==> config.mk <==
export PLATFORM = asap7
export DESIGN_NAME = fifo_uart_tx_flat
export DESIGN_NICKNAME = d
export VERILOG_FILES = /design/src/rtl/fifo_uart_tx_if.sv /design/src/rtl/fifo_uart_tx.sv /design/src/flat_wrapper.sv
export SDC_FILE = /design/constraint.sdc
export NUM_CORES = 1
export LEC_CHECK = 0
export ABC_AREA = 1
export BUFFER_PORTS_ARGS = -buffer_cell BUFx2_ASAP7_75t_R
export CAP_MARGIN = 10
export CORE_MARGIN = 2
export CORE_UTILIZATION = 50
export CORNER = WC
export CTS_CLUSTER_SIZE = 10
export DETAILED_ROUTE_END_ITERATION = 7
export PLACE_DENSITY = 0.78
export SYNTH_ARGS = -nofsm -noshare
export SYNTH_HDL_FRONTEND = slang
export SYNTH_SLANG_ARGS = --single-unit
export TNS_END_PERCENT = 50
==> constraint.sdc <==
# times in ps, capacitances in fF
create_clock -name clock -period 510 [get_ports clock]
set_clock_uncertainty 20 [all_clocks]
set_input_delay 25.5 -clock clock [delete_from_list [all_inputs] [get_ports clock]]
set_output_delay 25.5 -clock clock [all_outputs]
set_load 0.5 [all_outputs]
==> src/rtl/fifo_uart_tx_if.sv <==
// fifo_uart_tx_if: read-side handshake between a FIFO (slave) and its drain stage (master)
interface fifo_uart_tx_if;
  logic       fifo_empty;
  logic [7:0] fifo_data;
  logic       fifo_re;
  modport master (output fifo_re, input fifo_empty, fifo_data);
  modport slave (input fifo_re, output fifo_empty, fifo_data);
endinterface

==> src/rtl/fifo_uart_tx.sv <==
// fifo_uart_tx: pops bytes from an upstream FIFO and serialises them as 8N1 UART frames
module fifo_uart_tx #(
  parameter int CLKS_PER_BIT = 16,
  parameter int CNT_W = 16
) (
  input  logic           clock,
  input  logic           reset,
  input  logic           enable,
  fifo_uart_tx_if.master fifo,
  output logic           tx,
  output logic           busy,
  output logic           frame_done
);
  typedef enum logic [2:0] {IDLE, POP, LATCH, START, DATA, STOP} state_t;
  state_t state, state_n;
  logic [CNT_W-1:0] cnt, cnt_n;
  logic [2:0] idx, idx_n;
  logic [7:0] shift, shift_n;
  logic last, go;
  assign last = cnt == CNT_W'(CLKS_PER_BIT - 1);
  assign go = enable && !fifo.fifo_empty;
  always_comb begin
    state_n = state;
    cnt_n = last ? '0 : cnt + 1'b1;
    idx_n = idx;
    shift_n = shift;
    case (state)
      IDLE: begin
        state_n = go ? POP : IDLE;
        cnt_n = '0;
      end
      POP: begin
        state_n = LATCH;
        cnt_n = '0;
      end
      LATCH: begin
        state_n = START;
        cnt_n = '0;
        idx_n = '0;
        shift_n = fifo.fifo_data;
      end
      START: state_n = last ? DATA : START;
      DATA: if (last) begin
        shift_n = shift >> 1;
        idx_n = idx + 1'b1;
        state_n = idx == 3'd7 ? STOP : DATA;
      end
      STOP: if (last) state_n = go ? POP : IDLE;
      default: state_n = IDLE;
    endcase
  end
  // Outputs are registered from next-state values so they line up with the state they describe.
  always_ff @(posedge clock or negedge reset)
    if (!reset) begin
      state <= IDLE;
      cnt <= '0;
      idx <= '0;
      shift <= '0;
      tx <= 1'b1;
      busy <= 1'b0;
      fifo.fifo_re <= 1'b0;
      frame_done <= 1'b0;
    end else begin
      state <= state_n;
      cnt <= cnt_n;
      idx <= idx_n;
      shift <= shift_n;
      tx <= state_n == START ? 1'b0 : state_n == DATA ? shift_n[0] : 1'b1;
      busy <= state_n != IDLE;
      fifo.fifo_re <= state_n == POP;
      frame_done <= state_n == STOP && cnt_n == CNT_W'(CLKS_PER_BIT - 1);
    end
endmodule
==> src/flat_wrapper.sv <==
// flat-port wrapper written by rule: the top's interface ports become plain ports
module fifo_uart_tx_flat 
#(
  parameter int CLKS_PER_BIT = 16,
  parameter int CNT_W = 16
)
  (clock, reset, enable, tx, busy, frame_done, fifo_fifo_re, fifo_fifo_empty, fifo_fifo_data);
  fifo_uart_tx_if fifo_i ();
  input  logic clock;
  input  logic reset;
  input  logic enable;
  output logic tx;
  output logic busy;
  output logic frame_done;
  output wire logic [$bits(fifo_i.fifo_re)-1:0] fifo_fifo_re;
  input wire logic [$bits(fifo_i.fifo_empty)-1:0] fifo_fifo_empty;
  input wire logic [$bits(fifo_i.fifo_data)-1:0] fifo_fifo_data;
  assign fifo_fifo_re = fifo_i.fifo_re;
  assign fifo_i.fifo_empty = fifo_fifo_empty;
  assign fifo_i.fifo_data = fifo_fifo_data;
  fifo_uart_tx #(.CLKS_PER_BIT(CLKS_PER_BIT), .CNT_W(CNT_W)) u_core (.clock(clock), .reset(reset), .enable(enable), .fifo(fifo_i), .tx(tx), .busy(busy), .frame_done(frame_done));
endmodule
Word level (Yosys, flattened, before mapping)
Index checks and enable logic that the tools add are counted.
Widths: inputs -> output; s select.
{"block": "classes", "eq_ne": 13, "add_sub_neg": 2, "n_reduce_logical": 8, "n_mux": 14}
{"cell": "$eq 16x4->1 const B", "n": 2}
{"cell": "$mux 16", "n": 2}
{"cell": "$pmux 3 s6", "n": 1}
{"cell": "$add 16x1->16 const B", "n": 1}
{"cell": "$pmux 8 s2", "n": 1}
{"cell": "$eq 3x3->1 const B", "n": 5}
{"cell": "$mux 3", "n": 4}
{"cell": "$eq 3x2->1 const B", "n": 3}
{"cell": "$mux 8", "n": 1}
{"cell": "$eq 3x1->1 const B", "n": 2}
{"cell": "$pmux 3 s2", "n": 1}
{"cell": "$mux 1", "n": 4}
{"cell": "$add 3x1->3 const B", "n": 1}
{"cell": "$logic_not 3->1", "n": 1}
{"cell": "$reduce_bool 3->1", "n": 1}
{"cell": "$reduce_or 3->1", "n": 1}
{"cell": "$logic_and 1x1->1", "n": 2}
{"cell": "$ne 2x1->1 const B", "n": 1}
{"cell": "$reduce_and 2->1", "n": 1}
{"cell": "$reduce_bool 2->1", "n": 1}
{"cell": "$logic_not 1->1", "n": 1}
{"block": "word_totals", "regBits": 34, "inputBits": 12}

Logic depth before layout (Yosys ltp)
Gate-level depths: netlist of run 1.
{"block": "depth", "depth_word": 8, "mapped_depth": 12, "mapped_depth_nobuf": 11}

Worst setup path after synthesis of run 1
Ideal clock, no wire load.
{"block": "synth_timing", "path_kind": "reg-to-reg", "startpoint": "register u_core.cnt[0]", "endpoint": "register u_core.tx", "synth_period_minus_slack_ps": 464.5, "path_buffers": 0, "t_arrival_ps": 408.4, "setup_ps": 36.0, "path_stages_with_launch": 12, "path_slack_ps": 45.5, "path_cell_list": "DFFASRHQNx1 > NOR2x2 > AND2x2 > NAND2x1 > NOR2x1 > INVx1 > OAI21x1 > NAND2x1 > INVx2 > NOR2x1 > NOR2x1 > NAND2x1"}
{"block": "synth_between", "elab_chain_cells": 6, "word_cells_on_any_way": 11}
{"item": "start: declaration", "line_no": "fifo_uart_tx.sv:16", "source": "logic [CNT_W-1:0] cnt, cnt_n;"}
{"item": "start signal: assignment", "line_no": "fifo_uart_tx.sv:65", "source": "cnt <= cnt_n;"}
{"item": "$eq 16x4->1 (*)", "line_no": "fifo_uart_tx.sv:20", "source": "assign last = cnt == CNT_W'(CLKS_PER_BIT - 1);"}
{"item": "$mux 3 (on tied branches)", "line_no": "fifo_uart_tx.sv:48, fifo_uart_tx.sv:42, fifo_uart_tx.sv:43"}
{"item": "$pmux 3 s6 (*)", "line_no": "fifo_uart_tx.sv:27", "source": "case (state)"}
{"item": "via u_core.state_n[2]", "line_no": "fifo_uart_tx.sv:15", "source": "state_t state, state_n;"}
{"item": "$eq 3x3->1", "line_no": "fifo_uart_tx.sv:68", "source": "tx <= state_n == START ? 1'b0 : state_n == DATA ? shift_n[0] : 1'b1;"}
{"item": "$mux 1", "line_no": "fifo_uart_tx.sv:68"}
{"item": "$mux 1 (*)", "line_no": "fifo_uart_tx.sv:68"}
{"item": "end signal: assignment", "line_no": "fifo_uart_tx.sv:68"}
{"item": "end: declaration", "line_no": "fifo_uart_tx.sv:10", "source": "output logic tx,"}
The timed path passes the listed nets; every way through them passes the cells marked *. The select of a mux whose other input is x is not followed.
A chain may end at the register's enable or synchronous reset.

Worst setup path in the final report of run 1
{"block": "layout_timing", "startpoint": "register u_core.cnt[1]", "endpoint": "register u_core.frame_done"}
{"block": "layout_between", "elab_chain_cells": 5, "word_cells_on_any_way": 11}
{"item": "$add 16x1->16 or $eq 16x4->1 (tied branches)", "line_no": "fifo_uart_tx.sv:24, fifo_uart_tx.sv:20"}
{"item": "$mux 16 (*)", "line_no": "fifo_uart_tx.sv:24", "source": "cnt_n = last ? '0 : cnt + 1'b1;"}
{"item": "$mux 16 (*)", "line_no": "fifo_uart_tx.sv:27"}
{"item": "via u_core.cnt_n[15]", "line_no": "fifo_uart_tx.sv:16"}
{"item": "$eq 16x4->1 (*)", "line_no": "fifo_uart_tx.sv:71", "source": "frame_done <= state_n == STOP && cnt_n == CNT_W'(CLKS_PER_BIT - 1);"}
{"item": "$logic_and 1x1->1 (*)", "line_no": "fifo_uart_tx.sv:71"}
{"item": "end signal: assignment", "line_no": "fifo_uart_tx.sv:71"}
{"item": "end: declaration", "line_no": "fifo_uart_tx.sv:12", "source": "output logic frame_done"}
The timed path passes the listed nets; every way through them passes the cells marked *.

==> impl_results.md, run 1 <==
* Status: finished, final reports clean
* N_diodes at 0
* Final setup viols at 0
* Core footprint at 59.6 µm²
* Worst path cell trace: NOR2x2, NAND2x2, NOR2x2, NAND3x1, AND2x2, NOR2x2, NOR2x1, NAND2x1, NOR3x1
* Vias per cell at approximately 5.9
* Root Driver: BUFx2
* Routed Antenna Nets at 0
* Number of DRC markers in iteration 0 at between 100 and 150
* Largest net degree at the start of global routing at 34
* Post-Layout Cell Count at around 380
* Worst hold-check path type: input port to register
* # nets final at 332
* Total power at 90.8 µW
* CP endpoint kind: register
* Slew headroom at about a third
* Hold WS at between 5 and 6 ps
* Gr usage total at just under 5%
* Leak at 424 nW
* # placed instances at 347
* Peak VDD IR at 826 µV
* Share of layout cells above drive strength 1 at 27.7%
* Distinct cells, synth at 26
* DIE AREA at 143 µm²
* Vias at 2235
* Post-Route WL at approximately 550 µm
* Top-area cell type share of the netlist area at between 40% and 50%
* CTS HTree Levels at 2
* Drt wl/cell at 1.46 µm
* TritonCTS buffer count at 5
* Row cnt at 28
* Worst-Skew Late Latency at between 70 and 80 ps
* Post-DP HPWL at 434 µm
* Unrepaired setup endpoints after global routing: false
* Port bufs at 15
* Die W at 12.0 µm
* Syn Inst Count at roughly 240
* Total congestion overflow at 0
* Crit Path Class: register to register
* Mapped Area at about 32 µm²
* Crit path DAT at around 520 ps
* Fin util at between 60 and 70%
* Max Cap Viol at 0
* Final period utilization at 95.9%
* Drt drc at 0
* I/O pins at 16
* Worst Path Required at 540 ps
* Synth-to-layout area growth at 22.2%
* CP Launch Type: register
* Clock sinks at 34
* CTS tree: done
* Buf/Inv on CP at 0
* Initial Util at 53.1%
* Clk buf depth at 2
* Clock-pin slew on the worst setup and hold paths at 47 ps
* Yosys reg bits at 34
* Pwr/cell area at around 2300 nW/µm²
* Main area contributors after synthesis: DFFASRHQNx1 (41%), NAND2x1 (8.6%), NOR2x1 (7.5%)
* Placer Congestion at about 0.56
* Yosys top cell by area: DFFASRHQNx1
* Syn_area_per_cell at around 0.13 µm²
* First-pass GRT wire length at 917 µm
* Max FO, Critical Path at 9
* Min cycle time layout at between 400 and 500 ps
* Final hold viol count at 0
* DRT Pass-1 Iters at 2
* Die Span Y at ~12 µm
* Delay-heaviest family, CP: simple AND/OR/NAND/NOR gates
* Fmax at 2040 MHz
* Register area share after synthesis at between 40% and 50%
* Yosys warns at 1
* Most used cell, CP: NOR2x2
* TNS Setup at 0 ps
* Worst Tran Pin Value at 217 ps
* Slowest-stage cell, CP: DFFASRHQNx1
* Vias in the first global route at 2031
* Final slew viol count at 0
* Slowest Stage Delay on Critical Path at 112 ps
-- logic make-up (layout without fill, tap and decap cells) --
| family | Yosys count | count (layout) | synth area share (%) |
|---|---|---|---|
| XOR/XNOR | 2 | 2 | 1.01 |
| AND/OR/NAND/NOR | 108 | 108 | 34.8 |
| AO/OA/AOI/OAI | 40 | 40 | 14.9 |
| buffers and inverters | 51 | 103 | 8.39 |
| other | 1 | 34 | 0.138 |
| flip-flops | 34 | 34 | 40.7 |
-- layout by cell type (no fill, tap or decap), types with 2 or more instances in the layout --
cell	count
BUFx2	56
OAI21x1	12
INVx2	2
AO32x1	3
INVx1	41
AND3x1	11
NOR3x1	6
NAND2x2	3
OA21x2	4
NOR2x1	27
OR3x1	2
AO21x1	2
NAND3x1	9
NAND2x1	31
AND2x2	13
TIEHIx1	34
NOR2x2	4
DFFASRHQNx1	34
XOR2x2	2
AO221x1	6
AOI21x1	13
-- report_power, final --
part           internal [mW]  switching (mW)
clock network         0.0208          0.0199
registers             0.0419        0.000206
logic                0.00333         0.00426
-- final cells by class --
type | count | area, µm²
Sequential cell | 34 | 12.9
Multi-Input combinational cell | 150 | 16.1
Tie cell | 34 | 1.49
Inverter | 44 | 2.06
Tap cell | 56 | 1.63
Timing Repair Buffer | 51 | 3.73
Fill cell | 308 | 20.9
Clock buffer | 8 | 0.816
-- metal layers --
metal  global-route usage, %  wire length, µm  up-vias
M5                      1.70               18        0
M2                      11.1              214     1233
M4                      1.29               39       22
M1                         -                -      878
M3                      10.1              279      102
M7                         0                0        -
M6                         0                0        0
-- what timing repair did --
action,4_1_cts,5_1_grt
endpoints found under the setup margin,0,0
hold endpoints to repair,44,5
hold buffers,17,5
setup buffers,0,0
gates resized for setup,0,0
-- worst reg2reg max path, stage by stage, from the launching register on --
cell and delay [ps]:
DFFASRHQNx1 112, NOR2x2 45, NAND2x2 64, NOR2x2 60
NAND3x1 42, AND2x2 42, NOR2x2 19, NOR2x1 19
NAND2x1 18, NOR3x1 22
-- per-stage QoR --
stage | instance area, µm² | setup slack (ps)
4_1_cts | 38.3 | 22.1
5_1_grt | 38.7 | 4.28
2_1_floorplan | 33.1 | 45.5
3_3_place_gp | 36.2 | 38.2
3_5_place_dp | 36.2 | 29.6
6_report | 38.7 | 20.9
-- cells in the mapped netlist --
| cell type | n |
|---|---|
| AOI21x1 | 13 |
| OAI21x1 | 12 |
| NOR2x1 | 27 |
| OA21x2 | 4 |
| AND2x2 | 13 |
| OR2x4 | 1 |
| OR3x1 | 2 |
| BUFx3 | 1 |
| NOR2x2 | 4 |
| INVx8 | 1 |
| BUFx6f | 1 |
| TIEHIx1 | 1 |
| NOR3x1 | 6 |
| BUFx2 | 5 |
| INVx1 | 41 |
| INVx2 | 2 |
| AO221x1 | 6 |
| NAND2x2 | 3 |
| NAND3x1 | 9 |
| XOR2x2 | 2 |
| AO21x1 | 2 |
| NAND2x1 | 31 |
| AO32x1 | 3 |
| AND3x1 | 11 |
| AND5x1 | 1 |
| DFFASRHQNx1 | 34 |
-- sequential cells by signal, summed over array words and instances, names as in the netlist --
| signal | flops |
|---|---|
| u_core.frame_done | 1 |
| u_core.tx | 1 |
| u_core.state | 3 |
| u_core.busy | 1 |
| u_core.cnt | 16 |
| u_core.fifo.fifo_re | 1 |
| u_core.idx | 3 |
| u_core.shift | 8 |
-- worst paths after layout --
path | cells after the start | start | slack, ps | end
worst max-delay path | 9 | u_core.cnt[1] | 21 | u_core.frame_done
worst min-delay path | 4 | fifo_fifo_data[6] | 6 | u_core.shift[6]
worst max register to register | 9 | u_core.cnt[1] | 21 | u_core.frame_done
worst min register to register | 2 | u_core.shift[7] | 81 | u_core.shift[7]
max in group asynchronous | 6 | reset | 326 | u_core.shift[7]
min in group asynchronous | 6 | reset | 19 | u_core.tx
No activity file was read; power rests on OpenSTA's default activity.
==> run 2, diff against run 1 <==
--- a/config.mk
+++ b/config.mk
@@ -13,7 +13,7 @@
 export CORNER = WC
 export CTS_CLUSTER_SIZE = 10
 export DETAILED_ROUTE_END_ITERATION = 7
-export PLACE_DENSITY = 0.78
+export PLACE_DENSITY_LB_ADDON = 0.08
 export SYNTH_ARGS = -nofsm -noshare
 export SYNTH_HDL_FRONTEND = slang
 export SYNTH_SLANG_ARGS = --single-unit
==> impl_results.md, run 2 (synthesis results as in run 1) <==
* Max reg flops at 16 (unchanged)
* Drt wl/cell at 1.51 µm (+3.2%)
* Wire length on M4 at 44 µm (+13%)
* Status: finished, final reports clean
* Placer Congestion at 0.534 (-5.3%)
* Most frequent cells in the layout: BUFx2 (57), INVx1 (41), DFFASRHQNx1 (34), TIEHIx1 (34), NAND2x1 (31)
* Number of DRC markers in iteration 0 at 44 (-60%)
* Core footprint at 59.6 µm² (unchanged)
* Max Cap Viol at 0 (unchanged)
* Post-CTS Resized at 0 (unchanged)
* Crit path DAT at 521 ps (+2 ps)
* Root Driver: BUFx2
* Biggest regs: u_core.cnt: 16 flops, u_core.shift: 8 flops
* CTS HTree Levels at 2 (unchanged)
* # nets final at 333 (+0.30%)
* Worst-Skew Late Latency at 80 ps (+3 ps)
* Setup ws final at 23.6 ps (+2.70 ps)
* Routed Antenna Nets at 0 (unchanged)
* Buf/Inv on CP at 2 (+2)
* Synth-to-layout area growth at 21.7%
* Fmax at 2060 MHz (+0.56%)
* Total congestion overflow at 0 (unchanged)
* Slowest Stage Delay on Critical Path at 131 ps (+19 ps)
* Largest net degree at the start of global routing at 34 (unchanged)
* Initial Util at 53.1% (unchanged)
* Port bufs at 15 (unchanged)
* Post-Route WL at 571 µm (+3.4%)
* Vias in the first global route at 2061 (+1.5%)
* Min cycle time layout at 486 ps (-2.70 ps)
* Peak VDD IR at 760 µV (-8.0%)
* # hold bufs at CTS at 24 (+7)
* Worst Tran Pin Value at 218 ps (+1.20 ps)
* Slew headroom at 31.9% (-0.37 points)
* Pre-CTS setup slack at 28.5 ps (-1.16 ps)
* Final period utilization at 95.4% (-0.53 points)
* Worst Path Required at 544 ps (+5 ps)
* Clock-pin slew on the worst setup and hold paths at 57 ps (+10 ps)
* Crit Path Class: register to register
* TNS Setup at 0 ps (unchanged)
* Unrepaired setup endpoints after global routing: false
* Share of layout cells above drive strength 1 at 28.0% (+0.22 points)
* DRT Pass-1 Iters at 2 (unchanged)
* Post-CTS setup buffers at 0 (unchanged)
* Final slew viol count at 0 (unchanged)
* Biggest register: u_core.cnt
* Worst path cell trace: NAND2x1, NOR2x1, NAND2x1, NOR2x1, INVx1, OAI21x1, NAND2x1, INVx2, NOR2x1, NOR2x1, NAND2x1
* CP endpoint kind: register
* M2 wire length at 228 µm (+6.5%)
* DIE AREA at 143 µm² (unchanged)
* I/O pins at 16 (unchanged)
* DR WL M3 at 281 µm (+0.72%)
* Vias per cell at 5.85 (-1.2%)
* Pwr/cell area at 2170 nW/µm² (-7.8%)
* Slowest-stage cell, CP: DFFASRHQNx1
* Gr usage total at 5.25% (+0.28 points)
* Die W at 12.0 µm (unchanged)
* Die Span Y at 12.0 µm (unchanged)
* Final hold viol count at 0 (unchanged)
* Row cnt at 28 (unchanged)
* Max FO, Critical Path at 5 (-4)
* Delay-heaviest family, CP: simple AND/OR/NAND/NOR gates
* Vias at 2213 (-0.98%)
* Post-DP HPWL at 431 µm (-0.62%)
* CTS tree: done
* TritonCTS buffer count at 5 (unchanged)
* Leak at 421 nW (-0.73%)
* Most common cell after layout, fill and taps aside: BUFx2
* N_diodes at 0 (unchanged)
* Worst hold-check path type: input port to asynchronous set/reset pin
* Drt drc at 0 (unchanged)
* Clk buf depth at 2 (unchanged)
* CP Launch Type: register
* Final setup viols at 0 (unchanged)
* First-pass GRT wire length at 962 µm (+4.9%)
* Clock sinks at 34 (unchanged)
==> run 2: changes by cell type in the layout (fill, tap and decap cells not counted), sizes merged <==
cell  change
INV       +3
BUF       -2
==> run 2: where the power goes <==
group	switching [mW]	leakage (nW)	internal [mW]
sequential	0.000216	75.8	0.0419
clock	0.0232	8.60	0.0102
combinational	0.00421	336	0.00341
total	0.0276	421	0.0555
==> run 2: worst paths after layout <==
check,from,slack [ps],cells after the start,to
min in group clock,fifo_fifo_data[0],10,5,u_core.tx
max in group asynchronous,reset,335,6,u_core.shift[6]
worst max register to register,u_core.cnt[6],24,11,u_core.tx
worst min-delay path,reset,7,6,u_core.tx
worst min register to register,u_core.shift[7],79,2,u_core.shift[7]
worst max-delay path,u_core.cnt[6],24,11,u_core.tx
==> run 2: through the flow <==
step                      utilization [%]  cell area [µm²]  cells  hold slack (ps)  power, mW
final                                64.6             38.5    378             7.03     0.0835
after global routing                 64.6             38.5    378            0.920     0.0869
after CTS                            64.5             38.4    377            0.866     0.0841
after detailed placement             60.5             36.1    345             46.5     0.0491
after global placement               60.5             36.1    345             46.6     0.0491
after floorplan                         -             33.1    269            -37.3     0.0464
==> run 2: worst min-delay path, stage by stage <==
cell and delay (ps):
BUFx2 19, BUFx2 23, BUFx2 23, BUFx2 23, BUFx2 24, BUFx2 25
==> run 2: cell type report <==
type                    count  area, µm²
fillers                   361       21.1
multi-input cells         150       16.1
flip-flops and latches     34       12.9
repair buffers             52       3.79
inverters                  44       2.06
well taps                  56       1.63
tie cells                  34       1.49
clock buffers               5      0.365
clock inverters             3      0.248
==> run 2: routing by layer <==
| layer | share of wire, % | vias to the layer above | global-route usage [%] |
|---|---|---|---|
| M1 | - | 880 | - |
| M2 | 40 | 1229 | 12.2 |
| M3 | 49 | 90 | 10.2 |
| M4 | 7.7 | 14 | 1.71 |
| M5 | 2.8 | 0 | 1.47 |
| M6 | 0 | 0 | 0 |
| M7 | 0 | - | 0 |
==> run 3, diff against run 2 <==
--- a/config.mk
+++ b/config.mk
@@ -5,7 +5,6 @@
 export SDC_FILE = /design/constraint.sdc
 export NUM_CORES = 1
 export LEC_CHECK = 0
-export ABC_AREA = 1
 export BUFFER_PORTS_ARGS = -buffer_cell BUFx2_ASAP7_75t_R
 export CAP_MARGIN = 10
 export CORE_MARGIN = 2
==> impl_results.md, run 3 <==
* Pwr/cell area at 2610 nW/µm² (+21%)
* Number of DRC markers in iteration 0 at 26 (-41%)
* First-pass GRT wire length at 882 µm (-8.3%)
* Total congestion overflow at 0 (unchanged)
* Fillers at 296 (-18%)
* Post-synth top cells: DFFASRHQNx1 (34), INVx1 (23), AO21x1 (13)
* Ys flop type: DFFASRHQNx1
* Crit path DAT at 535 ps (+15 ps)
* Final hold viol count at 0 (unchanged)
* Setup ws final at 12.5 ps (-11.1 ps)
* Port bufs at 15 (unchanged)
* Min cycle time layout at 497 ps (+11.1 ps)
* Main area contributors after synthesis: DFFASRHQNx1 (46%), AO21x1 (4.0%), AO22x1 (3.7%)
* Leak at 411 nW (-2.3%)
* Final slew viol count at 0 (unchanged)
* Vias in the first global route at 1906 (-7.5%)
* Max Cap Viol at 0 (unchanged)
* Vias per cell at 6.14 (+4.8%)
* Max FO, Critical Path at 8 (+3)
* Yosys top cell by area: DFFASRHQNx1
* Gr usage total at 4.97% (-0.28 points)
* Biggest regs: u_core.cnt: 16 flops, u_core.shift: 8 flops
* # nets final at 284 (-15%)
* Core footprint at 54.3 µm² (-8.9%)
* Slew headroom at 29.3% (-2.6 points)
* I/O pins at 16 (unchanged)
* Row cnt at 27 (-3.6%)
* Total power at 91.8 µW (+10%)
* Syn_area_per_cell at 0.152 µm² (+14%)
* CP endpoint kind: register
* Status: finished, final reports clean
* TNS Setup at 0 ps (unchanged)
* Clock-pin slew on the worst setup and hold paths at 52 ps (-5 ps)
* Top-area cell type share of the netlist area at 45.7% (+5.0 points)
* Die W at 11.5 µm (-3.7%)
* Yosys warns at 1 (unchanged)
* Fin util at 64.7% (about the same)
* Clk buf depth at 2 (unchanged)
* Pre-CTS setup slack at 14.5 ps (-14.0 ps)
* Register area share after synthesis at 45.7% (+5.0 points)
* Slowest-stage cell, CP: DFFASRHQNx1
* Die Span Y at 11.5 µm (-3.7%)
* Largest net degree at the start of global routing at 34 (unchanged)
* M2 wire length at 202 µm (-11%)
* Yosys reg bits at 34 (unchanged)
* DIE AREA at 132 µm² (-7.3%)
* GR Util M3 at 10.0% (-0.14 points)
* Drt drc at 0 (unchanged)
* Hold WS at 4.03 ps (-2.99 ps)
* Max reg flops at 16 (unchanged)
* Top-count cell post-synth: DFFASRHQNx1
* Synth-to-layout area growth at 24.6%
* TritonCTS buffer count at 5 (unchanged)
* Worst Path Required at 548 ps (+4 ps)
* Post-synth ARST share at 100% (unchanged)
* Peak VDD IR at 787 µV (+3.6%)
* Initial Util at 51.9% (-1.2 points)
* M2 Use GR at 10.9% (-1.3 points)
* Root Driver: BUFx2
* Layer with the highest usage: M2
* Global-route M4 utilization at 1.60% (-0.11 points)
* CTS tree: done
* Most common cell after layout, fill and taps aside: BUFx2
* Worst hold-check path type: input port to register
* Fmax at 2010 MHz (-2.2%)
* Distinct cells, synth at 40 (+54%)
* Vias at 2007 (-9.3%)
* Most frequent cells in the layout: BUFx2 (61), DFFASRHQNx1 (34), TIEHIx1 (34), INVx1 (23), AO21x1 (13)
* DRT Pass-1 Iters at 2 (unchanged)
* Post-Route WL at 525 µm (-8.1%)
* CP Launch Type: register
* Placer Congestion at 0.595 (+11%)
* Final setup viols at 0 (unchanged)
* Final period utilization at 97.5% (+2.2 points)
* Crit Path Class: register to register
* DR WL M3 at 267 µm (-5.0%)
* Clock sinks at 34 (unchanged)
* Worst Tran Pin Value at 226 ps (+8.20 ps)
* Mapped Area at 28.2 µm² (-11%)
* Worst-Skew Late Latency at 78 ps (-2 ps)
* Share of layout cells above drive strength 1 at 38.5% (+11 points)
* Wire length on M4 at 38 µm (-14%)
* Worst path cell trace: OR4x1, BUFx3, OR3x1, XOR2x2, NAND2x1, AND5x1, AND4x2
* Drt wl/cell at 1.61 µm (+6.3%)
* Post-DP HPWL at 387 µm (-10%)
* Slowest Stage Delay on Critical Path at 105 ps (-26 ps)
* N_diodes at 0 (unchanged)
* Unrepaired setup endpoints after global routing: false
* Routed Antenna Nets at 0 (unchanged)
* CTS HTree Levels at 2 (unchanged)
* Biggest register: u_core.cnt
* Syn Inst Count at 185 (-22%)
-- run 3: logic make-up after synthesis --
logic type             count (synthesis)  share of synthesized area, %
flip-flops                            34                          45.7
XOR/XNOR                               7                          3.98
other                                  1                         0.155
buffers and inverters                 35                          8.12
AND/OR/NAND/NOR                       68                          25.2
AO/OA/AOI/OAI                         40                          16.8
-- run 3: layer usage --
| metal | share of wire [%] | vias to the layer above |
|---|---|---|
| M1 | - | 773 |
| M2 | 38 | 1122 |
| M3 | 51 | 96 |
| M4 | 7.2 | 16 |
| M5 | 3.0 | 0 |
| M6 | 0 | 0 |
| M7 | 0 | - |
-- run 3: worst paths after layout --
path                       slack (ps)  cells past startpoint               from                end
hold reg to reg                    81                      2    u_core.shift[5]    u_core.shift[5]
setup reg to reg                   13                      7      u_core.cnt[3]  u_core.frame_done
hold / removal                      4                      4  fifo_fifo_data[6]    u_core.shift[6]
setup / recovery                   13                      7      u_core.cnt[3]  u_core.frame_done
max in group asynchronous         329                      6              reset     u_core.cnt[15]
min in group asynchronous          16                      6              reset          u_core.tx
-- run 3: what timing repair did --
item,4_1_cts,5_1_grt
gates resized for setup,0,0
setup buffers,0,0
endpoints found under the hold margin,41,4
hold buffers,17,4
-- run 3: layout make-up --
type                    count  area [µm²]  area share (%)
well taps                  54        1.57            4.48
multi-input cells         115        13.0            36.9
flip-flops and latches     34        12.9            36.7
tie cells                  34        1.49            4.23
clock buffers               8       0.816            2.32
repair buffers             57        4.24            12.1
inverters                  25        1.15            3.28
-- run 3: power breakdown --
group / internal, mW / leakage, nW / switching [mW]
Sequential: 0.0419 / 75.8 / 0.000203
Clock: 0.0209 / 13.2 / 0.0210
Combinational: 0.00337 / 322 / 0.00412
Total: 0.0661 / 411 / 0.0253
-- run 3: through the flow --
step	instance area, µm²	std cells
floorplan	29.6	218
global placement	32.8	298
detailed placement	32.8	298
CTS	34.8	323
global route	35.1	327
finish	35.1	327
-- run 3: critical path, delay by kind of cell (launching register included) --
family | cells | cell delay, ps
and+or+nand+nor | 5 | 262
DFF | 1 | 105
xor gates and xnor gates | 1 | 46
buffers and inverters | 1 | 44
